--- config.mk ---
export PLATFORM = ihp-sg13g2
export DESIGN_NAME = axi4_lite_read_arbiter
export DESIGN_NICKNAME = d
export VERILOG_FILES = /design/src/rtl/axi4_lite_pkg.sv /design/src/rtl/rr_arbiter_2.sv /design/src/rtl/axi4_lite_read_arbiter.sv
export SDC_FILE = /design/constraint.sdc
export NUM_CORES = 1
export LEC_CHECK = 0
export ABC_AREA = 1
export BUFFER_PORTS_ARGS = -buffer_cell sg13g2_buf_2
export CAP_MARGIN = 15
export CORE_ASPECT_RATIO = 0.5
export CORE_UTILIZATION = 48
export DETAILED_ROUTE_END_ITERATION = 8
export HOLD_SLACK_MARGIN = 0.02
export PLACE_DENSITY = 0.81
export SLEW_MARGIN = 20
export SYNTH_ARGS = -nofsm -noshare
export SYNTH_HDL_FRONTEND = slang
export SYNTH_HIERARCHICAL = 1
export SYNTH_SLANG_ARGS = --single-unit
--- constraint.sdc ---
create_clock -name clk_i -period 2.82 [get_ports clk_i]
set_input_delay 0.141 -clock clk_i [delete_from_list [all_inputs] [get_ports clk_i]]
set_output_delay 0.141 -clock clk_i [all_outputs]
set_load 0.05 [all_outputs]
--- src/rtl/axi4_lite_pkg.sv ---
// Shared types and constants for the AXI4-Lite read arbiter.
//   t_arb_state   : arbiter FSM state encoding
//   AXI_RESP_*    : R_RESP encodings
//   AXI_PROT_*    : AR_PROT values for instruction / data fetches
//   port_onehot() : requester index to one-hot grant vector
package axi4_lite_pkg;

  typedef enum logic [2:0] {
    IDLE  = 3'd0,
    START = 3'd1,
    ADDR  = 3'd2,
    DATA  = 3'd3,
    DONE  = 3'd4
  } t_arb_state;

  localparam logic [1:0] AXI_RESP_OKAY   = 2'b00;
  localparam logic [1:0] AXI_RESP_SLVERR = 2'b10;
  localparam logic [1:0] AXI_RESP_DECERR = 2'b11;

  localparam logic [2:0] AXI_PROT_INSTR = 3'b100;
  localparam logic [2:0] AXI_PROT_DATA  = 3'b000;

  function automatic logic [1:0] port_onehot(input logic port);
    return port ? 2'b10 : 2'b01;
  endfunction

endpackage

--- src/rtl/rr_arbiter_2.sv ---
// Two-way round-robin arbiter, purely combinational.
//   req_i        : request vector, bit 0 = port 0
//   last_grant_i : index of the port served most recently (held by the parent)
//   grant_o      : one-hot winner, 0 when nothing is requested
module rr_arbiter_2
  import axi4_lite_pkg::*;
(
  input  logic [1:0] req_i,
  input  logic       last_grant_i,
  output logic [1:0] grant_o
);

  always_comb begin
    grant_o = 2'b00;
    case (req_i)
      2'b01:   grant_o = 2'b01;
      2'b10:   grant_o = 2'b10;
      // On a tie the port that was not served last wins.
      2'b11:   grant_o = port_onehot(~last_grant_i);
      default: grant_o = 2'b00;
    endcase
  end

endmodule

--- src/rtl/axi4_lite_read_arbiter.sv ---
// Shares one AXI4-Lite read channel between the I-cache (port 0) and the D-cache (port 1).
// Ports:
//   clk_i, arst_i            : clock, asynchronous active-high reset
//   req_i, req_addr_i        : per-requester level request and address (sampled at grant)
//   grant_o                  : one-hot owner while a transaction is in flight
//   resp_valid_o/data/err    : one-cycle response pulse to the owner
//   start_read_o             : one-cycle pulse arming the read slave ahead of AR_VALID
//   AR_* / R_*               : AXI4-Lite read address and read data channels (master side)
// Every output is either a flop or a decode of the FSM state, so nothing on the inputs
// reaches an output combinationally. A slave that never answers holds the FSM forever.
module axi4_lite_read_arbiter
  import axi4_lite_pkg::*;
#(
  parameter int unsigned AXI_ADDR_WIDTH = 64,
  parameter int unsigned AXI_DATA_WIDTH = 32
) (
  input  logic                           clk_i,
  input  logic                           arst_i,
  input  logic [1:0]                     req_i,
  input  logic [1:0][AXI_ADDR_WIDTH-1:0] req_addr_i,
  output logic [1:0]                     grant_o,
  output logic [1:0]                     resp_valid_o,
  output logic [AXI_DATA_WIDTH-1:0]      resp_data_o,
  output logic                           resp_err_o,
  output logic                           start_read_o,
  output logic                           AR_VALID,
  output logic [AXI_ADDR_WIDTH-1:0]      AR_ADDR,
  output logic [2:0]                     AR_PROT,
  input  logic                           AR_READY,
  input  logic                           R_VALID,
  input  logic [AXI_DATA_WIDTH-1:0]      R_DATA,
  input  logic [1:0]                     R_RESP,
  output logic                           R_READY
);

  t_arb_state                state_q, state_d;
  logic                      owner_q, owner_d;
  logic                      last_grant_q, last_grant_d;
  logic [AXI_ADDR_WIDTH-1:0] addr_q, addr_d;
  logic [2:0]                prot_q, prot_d;
  logic [AXI_DATA_WIDTH-1:0] data_q, data_d;
  logic                      err_q, err_d;

  logic [1:0] arb_grant;

  rr_arbiter_2 u_rr_arbiter_2 (
    .req_i        (req_i),
    .last_grant_i (last_grant_q),
    .grant_o      (arb_grant)
  );

  always_comb begin
    state_d      = state_q;
    owner_d      = owner_q;
    last_grant_d = last_grant_q;
    addr_d       = addr_q;
    prot_d       = prot_q;
    data_d       = data_q;
    err_d        = err_q;

    case (state_q)
      IDLE: begin
        if (|req_i) begin
          owner_d = arb_grant[1];
          addr_d  = req_addr_i[arb_grant[1]];
          prot_d  = arb_grant[1] ? AXI_PROT_DATA : AXI_PROT_INSTR;
          state_d = START;
        end
      end
      START: state_d = ADDR;
      ADDR: begin
        if (AR_READY) state_d = DATA;
      end
      DATA: begin
        if (R_VALID) begin
          data_d  = R_DATA;
          // Error is R_RESP[1]: SLVERR and DECERR both flag, OKAY/EXOKAY do not.
          err_d   = (R_RESP == AXI_RESP_SLVERR) || (R_RESP == AXI_RESP_DECERR);
          state_d = DONE;
        end
      end
      DONE: begin
        last_grant_d = owner_q;
        state_d      = IDLE;
      end
      default: state_d = IDLE;
    endcase
  end

  always_ff @(posedge clk_i or posedge arst_i) begin
    if (arst_i) begin
      state_q      <= IDLE;
      owner_q      <= 1'b0;
      last_grant_q <= 1'b1;  // port 0 wins the first tie
      addr_q       <= '0;
      prot_q       <= '0;
      data_q       <= '0;
      err_q        <= 1'b0;
    end else begin
      state_q      <= state_d;
      owner_q      <= owner_d;
      last_grant_q <= last_grant_d;
      addr_q       <= addr_d;
      prot_q       <= prot_d;
      data_q       <= data_d;
      err_q        <= err_d;
    end
  end

  always_comb begin
    grant_o      = (state_q != IDLE) ? port_onehot(owner_q) : 2'b00;
    resp_valid_o = (state_q == DONE) ? port_onehot(owner_q) : 2'b00;
    resp_data_o  = data_q;
    resp_err_o   = err_q;
    start_read_o = (state_q == START);
    AR_VALID     = (state_q == ADDR);
    AR_ADDR      = addr_q;
    AR_PROT      = prot_q;
    R_READY      = (state_q == DATA);
  end

endmodule

; Yosys cells after proc, flatten, opt, wreduce, memory -nomap -nowiden
; Cells that the tools add are included.
[totals]
elab_cells = 39
input_bits = 168
reg_bits = 105
out_inout_bits = 107
[op_classes]
muxes = 12
eq_ne = 12
order_cmp = 1
reduce_logical = 7
[op_table]
columns = cell, count
row1 = 2-to-1 mux 64 bit, 2
row2 = 2-to-1 mux 3 bit, 4
row3 = one-hot mux 3 bit (4 select lines), 1
row4 = "equality test 2 bit, second input constant", 4
row5 = 2-to-1 mux 2 bit, 4
row6 = "equality test 3 x 2 -> 1 bit, second input constant", 2
row7 = one-hot mux 2 bit (3 select lines), 1
row8 = "inequality test 2 bit, second input constant", 2
row9 = AND reduction 2 bit, 2
row10 = "equality test 3 x 1 -> 1 bit, second input constant", 1
row11 = "equality test 3 bit, second input constant", 1
row12 = zero test 3 bit, 1
row13 = AND reduction 3 bit, 1
row14 = nonzero test 3 bit, 1
row15 = "equality test 2 x 1 -> 1 bit, second input constant", 1
row16 = "< comparator 1 x 2 -> 1 bit, second input constant", 1
row17 = "inequality test 2 x 1 -> 1 bit, second input constant", 1
row18 = OR reduction 2 bit, 1
row19 = logical OR 1 bit, 1

; Logic depth before layout (Yosys ltp)
; Gate-level depths: netlist (run 1).
[logic_depth]
ltp_word = 4
ltp_mapped = 8
depth_no_buf = 7

; Cells and area by module
; The synthesis (run 1) kept the hierarchy.
[modules_own_cells]
columns = module, instances, cells_each, area_each_um2
row1 = axi4_lite_read_arbiter, 1, 553, 9231.7
row2 = rr_arbiter_2, 1, 5, 58.1

; Worst setup path after synthesis (run 1)
; OpenSTA, ideal clock, no wires.
[synth_timing]
kind = reg-to-output
start = register state_q[1]
end = output grant_o[0]
arrival_time_ps = 933
required_ps = 2679
slack_ps = 1746
stages_incl_launch_ff = 7
path_cell_list = dfrbpq_1 inv_1 nand2_2 buf_4 buf_2 inv_1 nor2_1
[synth_via]
elab_chain_len = 2
[synth_lines]
columns = element, line
row1 = from (decl), axi4_lite_read_arbiter.sv:36  ; t_arb_state state_q, state_d;
row2 = from (signal assigned), axi4_lite_read_arbiter.sv:100  ; state_q <= state_d;
row3 = nonzero test 3 bit, axi4_lite_read_arbiter.sv:111  ; grant_o = (state_q != IDLE) ? port_onehot(owner_q) : 2'b00;
row4 = 2-to-1 mux 2 bit, axi4_lite_read_arbiter.sv:111
row5 = to (decl), axi4_lite_read_arbiter.sv:21  ; output logic [1:0] grant_o,
; Every way passes these cells.

; Worst setup path after layout (run 1)
[layout_timing]
start = register state_q[2]
end = register addr_q[31], in the netlist AR_ADDR[31]
[layout_via]
elab_chain_len = 2
[layout_lines]
columns = element, line
row1 = zero test 3 bit, axi4_lite_read_arbiter.sv:61  ; case (state_q)
row2 = AND reduction 2 bit (no line), -
row3 = to (signal assigned), axi4_lite_read_arbiter.sv:103  ; addr_q <= addr_d;
row4 = to (decl), axi4_lite_read_arbiter.sv:39  ; logic [AXI_ADDR_WIDTH-1:0] addr_q, addr_d;
; Every way passes these cells.
; A chain may end at the register's enable or synchronous reset.

==> flow_metrics.tcl, run 1 <==
set metrics [dict create \
    reg2reg_slack_ns 1.21 \
    crit_top_cell "buf_1" \
    die_w_um 231.4 \
    vias_per_cell 5.803 \
    timing.rr.end "AR_ADDR[31]$_DFFE_PP0P_" \
    dp_hpwl_um 20130 \
    route.detailed.wl_per_inst_um 28.01 \
    taps 0 \
    top_level_ports 275 \
    clock_sinks 103 \
    min_period_ns 1.615 \
    antenna_found_initial 0 \
    fanout_violations 1 \
    wl_um 25630 \
    clk_latency_ns 0.29 \
    r2r-start "state_q[2]$_DFFE_PP0P_" \
    nets 1076 \
    die-area_um2 30820 \
    yosys_warnings 4 \
    rsz0062_at_grt "false" \
    worstRegToRegCells 9 \
    grt_start_max_net_pins 17 \
    cts_root_buf "buf_8" \
    path_clk_slew_ns 0.03 \
    hold_depth 3 \
    final_cell_mix "buf_2 (273), nand3_1 (131), dfrbpq_1 (103)" \
    dr_total_vias 5310 \
    ant_nets 0 \
    core_um2 18510 \
    crit_type "flip-flop to flip-flop" \
    violations "max-fanout violations" \
    cp-end-kind "flip-flop" \
    clock_path_buffers 2 \
    tightestPinTransition_ns 0.2384 \
    drt_iter0_markers 361 \
    cpMaxStageDelayCell "dfrbpq_1" \
    die_h_um 133.2 \
    finalSetupViolCount 0 \
    cp-start-kind "flip-flop" \
    leakage_uw 0.4530 \
    rows 25 \
    htreeDepth 4 \
    grt_first_pass_wirelength_um 38010 \
    power.density_nw_per_um2 562.1 \
    crit_path_max_fanout 8 \
    cts_buffers 17 \
    fmax_mhz 619.3 \
    layout_commonest_cell "buf_2" \
    track_usage 0.1075 \
    syn_area_um2 9257 \
    drt-pass1-iter-count 4 \
    dp_cells 860 \
    slew_headroom 0.9049 \
    skew_ns 0.003255 \
    min-delay-start "R_DATA[10]" \
    cts_tree "done" \
    avgSynthCellArea_um2 16.68 \
    start_util 0.5002 \
    syn_to_final_growth_pct 40.69 \
    fin_crit_sh 0.5726 \
    hold_viol 0 \
    synth_cells 555 \
    port-buffer-count 271 \
    drc 0 \
    grt_pass1_vias 5199 \
    fillerInstances 840 \
    cp_data_arrival_time_ns 1.78 \
    hp-class "input pin to flip-flop" \
    run_status "finished, violations left" \
    stdcell_count 915 \
    timing.max_cap.violations 0 \
    fin_tns_setup_ns 0 \
    multiInputGateArea_um2 3344 \
    overflow 0 \
    cp_cell_sequence "nor2_2, nand2_2, nor2_2, buf_1, buf_1, buf_1, buf_1, nand3b_1, nand3_1" \
    regArea_um2 5046 \
    n_antenna_cell 0 \
    critPathRequiredTime_ns 2.99 \
    hold-path-endpoint "resp_data_o[10]$_DFFE_PP0P_" \
    gp_congestion 0.5792 \
    layout-drive-gt1-share 0.3235 \
    critPathMaxStageDelay_ns 0.20 \
    slew_violations 0 \
    hold_slack_ns 0.03996 \
    cts_resized 0 \
    ir_drop_uv 7898 \
]
-- repair_timing --
action / 4_1_cts / 5_1_grt
hold endpoints to repair: 26 / 3
setup buffers: 0 / 0
setup endpoints to repair: 0 / 0
hold buffers: 26 / 3
-- power by group --
part           total (uW)  switching, uW  internal [uW]
Sequential           3160            239           2920
Combinational        2880           2030            855
Clock                1280            418            858
-- final cells by class --
| cell class | count | area share |
|---|---|---|
| Timing Repair Buffer | 386 | 0.2733 |
| Multi-Input combinational cell | 351 | 0.2568 |
| Clock inverter | 9 | 0.003761 |
| Clock buffer | 17 | 0.05754 |
| Inverter | 47 | 0.02006 |
| Tie cell | 2 | 0.001115 |
| Sequential cell | 103 | 0.3874 |
-- per-stage QoR --
stage	setup slack, ns	total power [uW]	cell area, um^2	util
2_1_floorplan	0.6994	5188	9264	-
4_1_cts	1.218	7324	12970	0.7011
5_1_grt	1.021	7640	13020	0.7037
3_5_place_dp	1.174	6005	11750	0.6350
6_report	1.205	7320	13020	0.7037
3_3_place_gp	1.235	5937	11750	0.6350
-- worst max-delay path by stage --
stage / startpoint / endpoint / depth (start not counted)
2_1_floorplan: arst_i / AR_ADDR[0]$_DFFE_PP0P_ / 1
3_3_place_gp: req_i[1] / AR_ADDR[33]$_DFFE_PP0P_ / 9
3_5_place_dp: req_i[1] / AR_ADDR[39]$_DFFE_PP0P_ / 9
4_1_cts: state_q[2]$_DFFE_PP0P_ / AR_ADDR[31]$_DFFE_PP0P_ / 9
5_1_grt: state_q[2]$_DFFE_PP0P_ / AR_ADDR[28]$_DFFE_PP0P_ / 9
6_report: state_q[2]$_DFFE_PP0P_ / AR_ADDR[31]$_DFFE_PP0P_ / 9
-- critical path: cells and delay by family (launching register included) --
family,cells,cell delay [ns]
flops,1,0.20
buf+inv,4,0.69
simple gates,5,0.59
-- flip-flops by register name, indices dropped and copies added, names as in the netlist --
signal        cells
resp_data_o      32
state_q           3
resp_err_o        1
last_grant_q      1
AR_ADDR          64
owner_q           1
AR_PROT           1
-- metal layers --
layer,wire (um),up-vias,track usage
Metal1,-,2692,-
Metal2,15480,2454,0.3082
Metal3,9098,164,0.1401
Metal4,1055,0,0.004386
Metal5,0,-,0
No activity file was read; power rests on OpenSTA's default activity.
==> run 2: changes to the inputs <==
- ABC_AREA: 1 -> 0
- CORE_UTILIZATION: 48 -> 43
- PLACE_DENSITY: 0.81 -> 0.78
- clock period: 2.82 -> 1.31 ns (I/O delays scaled with it)
==> run 2 against run 1 <==
Net effect: the flow still finishes with violations (max-fanout violations); sequential power increased by 120%; clock power increased by 120%; first-iteration DRC count decreased by 50%; critical path depth decreased by 3; worst hold slack got worse by 0.0016 ns; flip-flop and latch count unchanged; fmax increased by 35%; clock skew increased by 0.0019 ns; largest cell class unchanged; largest power group unchanged.
==> flow_metrics.tcl, run 2 <==
set metrics [dict create \
    violations "max-fanout violations" \
    finalPower_uw 16300 \
    hold_slack_ns 0.03836 \
    skew_ns 0.005198 \
    clk_latency_ns 0.29 \
    slew_headroom 0.9048 \
    fanout_violations 1 \
    cp_data_arrival_time_ns 1.36 \
    antenna_found_initial 0 \
    reg2reg_slack_ns 0.12 \
    path_clk_slew_ns 0.03 \
    ant_nets 0 \
    cts_buffers 17 \
    largest_reg_flops 64 \
    overflow 0 \
    n_antenna_cell 0 \
    grt_pass1_vias 4112 \
    hold_viol 0 \
    nets 839 \
    top_level_ports 275 \
    yosys_warnings 4 \
    taps 0 \
    syn_to_final_growth_pct 44.09 \
    clock_path_buffers 2 \
    track_usage 0.08518 \
    run_status "finished, violations left" \
    vias_per_cell 5.491 \
    hp-class "input pin to flip-flop" \
    crit_type "flip-flop to flip-flop" \
    slew_violations 0 \
    fmax_mhz 838.4 \
    cts_setup_buffers 0 \
    gp_congestion 0.5585 \
    endpoint "AR_ADDR[17]$_DFFE_PP0P_" \
    dr_total_vias 3723 \
    layout_commonest_cell "buf_2" \
    r2r-start "last_grant_q$_DFFE_PP1P_" \
    die_h_um 135.8 \
    final_util 0.6372 \
    crit_path_max_fanout 8 \
    port-buffer-count 271 \
    die-area_um2 32140 \
    die_w_um 236.6 \
    drt_iter0_markers 182 \
    wl_um 21290 \
    worstRegToRegCells 6 \
    drc 0 \
    grt_first_pass_wirelength_um 30960 \
    avgSynthCellArea_um2 27.49 \
    rows 26 \
    cts_tree "done" \
    cp-start-kind "flip-flop" \
    fin_tns_setup_ns 0 \
    drt-pass1-iter-count 4 \
    syn_area_um2 8742 \
    core_um2 19770 \
    cts_root_buf "buf_8" \
    fin_area_um2 12600 \
    layout-drive-gt1-share 0.4587 \
    route.detailed.wl_per_inst_um 31.41 \
    cts_resized 0 \
    timing.max_cap.violations 0 \
    synth_cells 318 \
    ir_drop_uv 17000 \
    hold_depth 4 \
    tightestPinTransition_ns 0.2387 \
    placed_area_um2 11240 \
    timing.rr.end "AR_ADDR[17]$_DFFE_PP0P_" \
    htreeDepth 4 \
    dp_hpwl_um 17320 \
    min_period_ns 1.193 \
    cp-end-kind "flip-flop" \
    crit_start "last_grant_q$_DFFE_PP1P_" \
    clock_sinks 103 \
    critPathRequiredTime_ns 1.48 \
    power.density_nw_per_um2 1294 \
    grt_start_max_net_pins 17 \
    start_util 0.4423 \
    final_cell_mix "buf_2 (282), mux2_1 (164), dfrbpq_1 (103)" \
    fin_crit_sh 0.9105 \
    rsz0062_at_grt "false" \
    leakage_uw 0.5715 \
    finalSetupViolCount 0 \
]
run 2: worst min path at each step:
stage / startpoint / endpoint / slack (ns)
3_5_place_dp: R_DATA[24] / resp_data_o[24]$_DFFE_PP0P_ / 0.26
2_1_floorplan: R_DATA[17] / resp_data_o[17]$_DFFE_PP0P_ / 0.19
3_3_place_gp: R_DATA[15] / resp_data_o[15]$_DFFE_PP0P_ / 0.25
4_1_cts: req_addr_i[92] / AR_ADDR[28]$_DFFE_PP0P_ / 0.03
5_1_grt: req_addr_i[95] / AR_ADDR[31]$_DFFE_PP0P_ / 0.03
6_report: AR_READY / state_q[0]$_DFFE_PP0P_ / 0.04
run 2: through the flow:
stage          setup slack, ns  std cells
6_report                0.1173        678
5_1_grt                0.06980        678
4_1_cts                 0.1220        678
3_5_place_dp            0.1397        618
3_3_place_gp            0.1825        618
2_1_floorplan           0.1356        319
run 2: routing by layer:
layer	routed length (um)	track usage	up-vias
Metal1	-	-	1921
Metal2	13720	0.2470	1752
Metal3	7268	0.1107	50
Metal4	302	0	0
Metal5	0	0	-
run 2: area by class of cell:
cell class | count | area (um^2)
fill | 909 | 7171
sequential | 103 | 5046
timing repair buffer | 356 | 3524
multi-input combinational | 185 | 3179
clock buffer | 17 | 749.3
clock inverter | 9 | 48.99
inverter | 6 | 34.47
tie | 2 | 14.52
run 2: power by group:
group | switching [uW] | total, uW | internal (uW)
logic | 3970 | 6540 | 2580
registers | 536 | 6980 | 6450
clock network | 929 | 2780 | 1850
total | 5430 | 16300 | 10900
run 2: worst max-delay path, stage by stage (launching register included):
cell and delay, ns:
dfrbpq_1 0.19, inv_1 0.05, a21oi_1 0.15, buf_2 0.19, buf_2 0.18, mux2_1 0.20
mux2_1 0.12
run 2: timing repair:
action / 4_1_cts / 5_1_grt
setup endpoints to repair: 0 / 0
hold buffers: 34 / 0
hold endpoints to repair: 35 / 0
==> run 3: changes to the inputs <==
--- a/config.mk
+++ b/config.mk
@@ -8,7 +8,7 @@
 export ABC_AREA = 0
 export BUFFER_PORTS_ARGS = -buffer_cell sg13g2_buf_2
-export CAP_MARGIN = 15
 export CORE_ASPECT_RATIO = 0.5
 export CORE_UTILIZATION = 43
+export CTS_BUF_LIST = sg13g2_buf_8
 export DETAILED_ROUTE_END_ITERATION = 8
 export HOLD_SLACK_MARGIN = 0.02
==> constraint.sdc (replaced) <==
create_clock -name clk_i -period 1.31 [get_ports clk_i]
set_input_delay 0.1965 -clock clk_i [delete_from_list [all_inputs] [get_ports clk_i]]
set_output_delay 0.1965 -clock clk_i [all_outputs]
set_load 0.05 [all_outputs]
==> run 3 against run 2 <==
Net effect: the run still ends with max-fanout violations unresolved; design area fell by 7.1%; setup slack improved by 0.026 ns; die area did not move; combinational power fell by 2%; flip-flop and latch count did not move; largest cell class unchanged.
==> flow_metrics.tcl, run 3 (synthesis results as in run 2) <==
set metrics [dict create \
    run_status "finished, violations left" \
    violations "max-fanout violations" \
    fanout_violations 1 \
    die_w_um 236.6 \
    cp_data_arrival_time_ns 1.28 \
    slew_headroom 0.9187 \
    cp-start-kind "flip-flop" \
    vias_per_cell 5.366 \
    critPathMaxStageDelay_ns 0.19 \
    cp-end-kind "flip-flop" \
    crit_path_max_fanout 8 \
    slew_violations 0 \
    nets 814 \
    cp_cell_sequence "inv_1, a21oi_1, buf_8, buf_8, buf_2, buf_1, mux2_1, mux2_1" \
    grt_pass1_vias 3791 \
    clock_path_buffers 2 \
    fin_area_um2 11700 \
    core_um2 19770 \
    grt_start_max_net_pins 17 \
    crit_family "buffers and inverters" \
    top_level_ports 275 \
    rsz0062_at_grt "false" \
    layout_commonest_cell "buf_2" \
    drt_iter0_markers 147 \
    timing.max_cap.violations 0 \
    wl_um 19830 \
    cts_root_buf "buf_8" \
    fin_tns_setup_ns 0 \
    hold-path-endpoint "resp_data_o[13]$_DFFE_PP0P_" \
    route.detailed.wl_per_inst_um 30.37 \
    n_antenna_cell 0 \
    worstRegToRegCells 8 \
    final_cell_mix "buf_2 (288), mux2_1 (164), dfrbpq_1 (103)" \
    setup_ws_ns 0.1437 \
    power.density_nw_per_um2 1290 \
    ir_drop_uv 14310 \
    dr_total_vias 3504 \
    drt-pass1-iter-count 4 \
    cts_buffers 17 \
    taps 0 \
    antenna_found_initial 0 \
    leakage_uw 0.5987 \
    r2r-start "last_grant_q$_DFFE_PP1P_" \
    drc 0 \
    largest_reg_flops 64 \
    timing.rr.end "AR_ADDR[49]$_DFFE_PP0P_" \
    grt_first_pass_wirelength_um 28460 \
    skew_ns 0.004120 \
    die_h_um 135.8 \
    min_period_ns 1.166 \
    layout-drive-gt1-share 0.4778 \
    track_usage 0.07868 \
    cts_tree "done" \
    pre_cts_ws_ns -0.02203 \
    min-delay-start "R_DATA[13]" \
    clock_sinks 103 \
    cts_resized 0 \
    hold_viol 0 \
    port-buffer-count 271 \
    clk_latency_ns 0.23 \
    final_util 0.5922 \
    htreeDepth 4 \
    finalPower_uw 15100 \
    overflow 0 \
    placed_area_um2 11250 \
    crit_start "last_grant_q$_DFFE_PP1P_" \
    hp-class "input pin to flip-flop" \
    reg2reg_slack_ns 0.14 \
    gp_congestion 0.5592 \
    tightestPinTransition_ns 0.2039 \
    cpMaxStageDelayCell "dfrbpq_1" \
    rows 26 \
    cts_setup_buffers 0 \
    crit_buf_inv 5 \
    crit_type "flip-flop to flip-flop" \
    dp_hpwl_um 17130 \
    fin_crit_sh 0.8903 \
    syn_to_final_growth_pct 33.89 \
    hold_depth 2 \
    ant_nets 0 \
    start_util 0.4423 \
    critPathRequiredTime_ns 1.42 \
    die-area_um2 32140 \
    fmax_mhz 857.4 \
    finalSetupViolCount 0 \
    path_clk_slew_ns 0.03 \
    hold_buffers 0 \
]
-- run 3: cell count changes in the layout (fill, tap and decap cells not counted), sizes merged --
cell         before  now
buf             339  348
dlygate4sd3      34    0
-- run 3: how the worst max path moves through the flow --
| stage | to | slack (ns) | depth (start not counted) |
|---|---|---|---|
| 6_report | AR_ADDR[49]$_DFFE_PP0P_ | 0.14 | 8 |
| 5_1_grt | AR_ADDR[22]$_DFFE_PP0P_ | 0.06 | 5 |
| 4_1_cts | AR_ADDR[49]$_DFFE_PP0P_ | 0.06 | 8 |
| 3_5_place_dp | AR_ADDR[49]$_DFFE_PP0P_ | -0.02 | 9 |
| 3_3_place_gp | AR_ADDR[14]$_DFFE_PP0P_ | 0.15 | 7 |
| 2_1_floorplan | AR_ADDR[0]$_DFFE_PP0P_ | 0.005 | 1 |
-- run 3: per-stage QoR --
stage	cells	hold WS, ns
after floorplan	319	0.2991
after global placement	625	0.3074
after detailed placement	627	0.3094
after CTS	653	0.1412
after global routing	653	0.1349
final	653	0.1588
-- run 3: final cells by class --
class / count / area (um^2)
Clock buffer: 17 / 401.0
Multi-Input combinational cell: 185 / 3179
Inverter: 6 / 34.47
Sequential cell: 103 / 5046
Tie cell: 2 / 14.52
Clock inverter: 9 / 48.99
Fill cell: 990 / 8061
Timing Repair Buffer: 331 / 2981
-- run 3: where the power goes --
group	internal, uW	switching, uW	total, uW
Combinational	2500	3930	6430
Sequential	6440	514	6960
Clock	967	748	1720
Total	9910	5190	15100
-- run 3: routing by layer --
| layer | track usage | up-vias | wire length (um) |
|---|---|---|---|
| Metal4 | 0 | 0 | 276 |
| Metal2 | 0.2258 | 1586 | 12600 |
| Metal1 | - | 1875 | - |
| Metal5 | 0 | - | 0 |
| Metal3 | 0.1041 | 43 | 6950 |
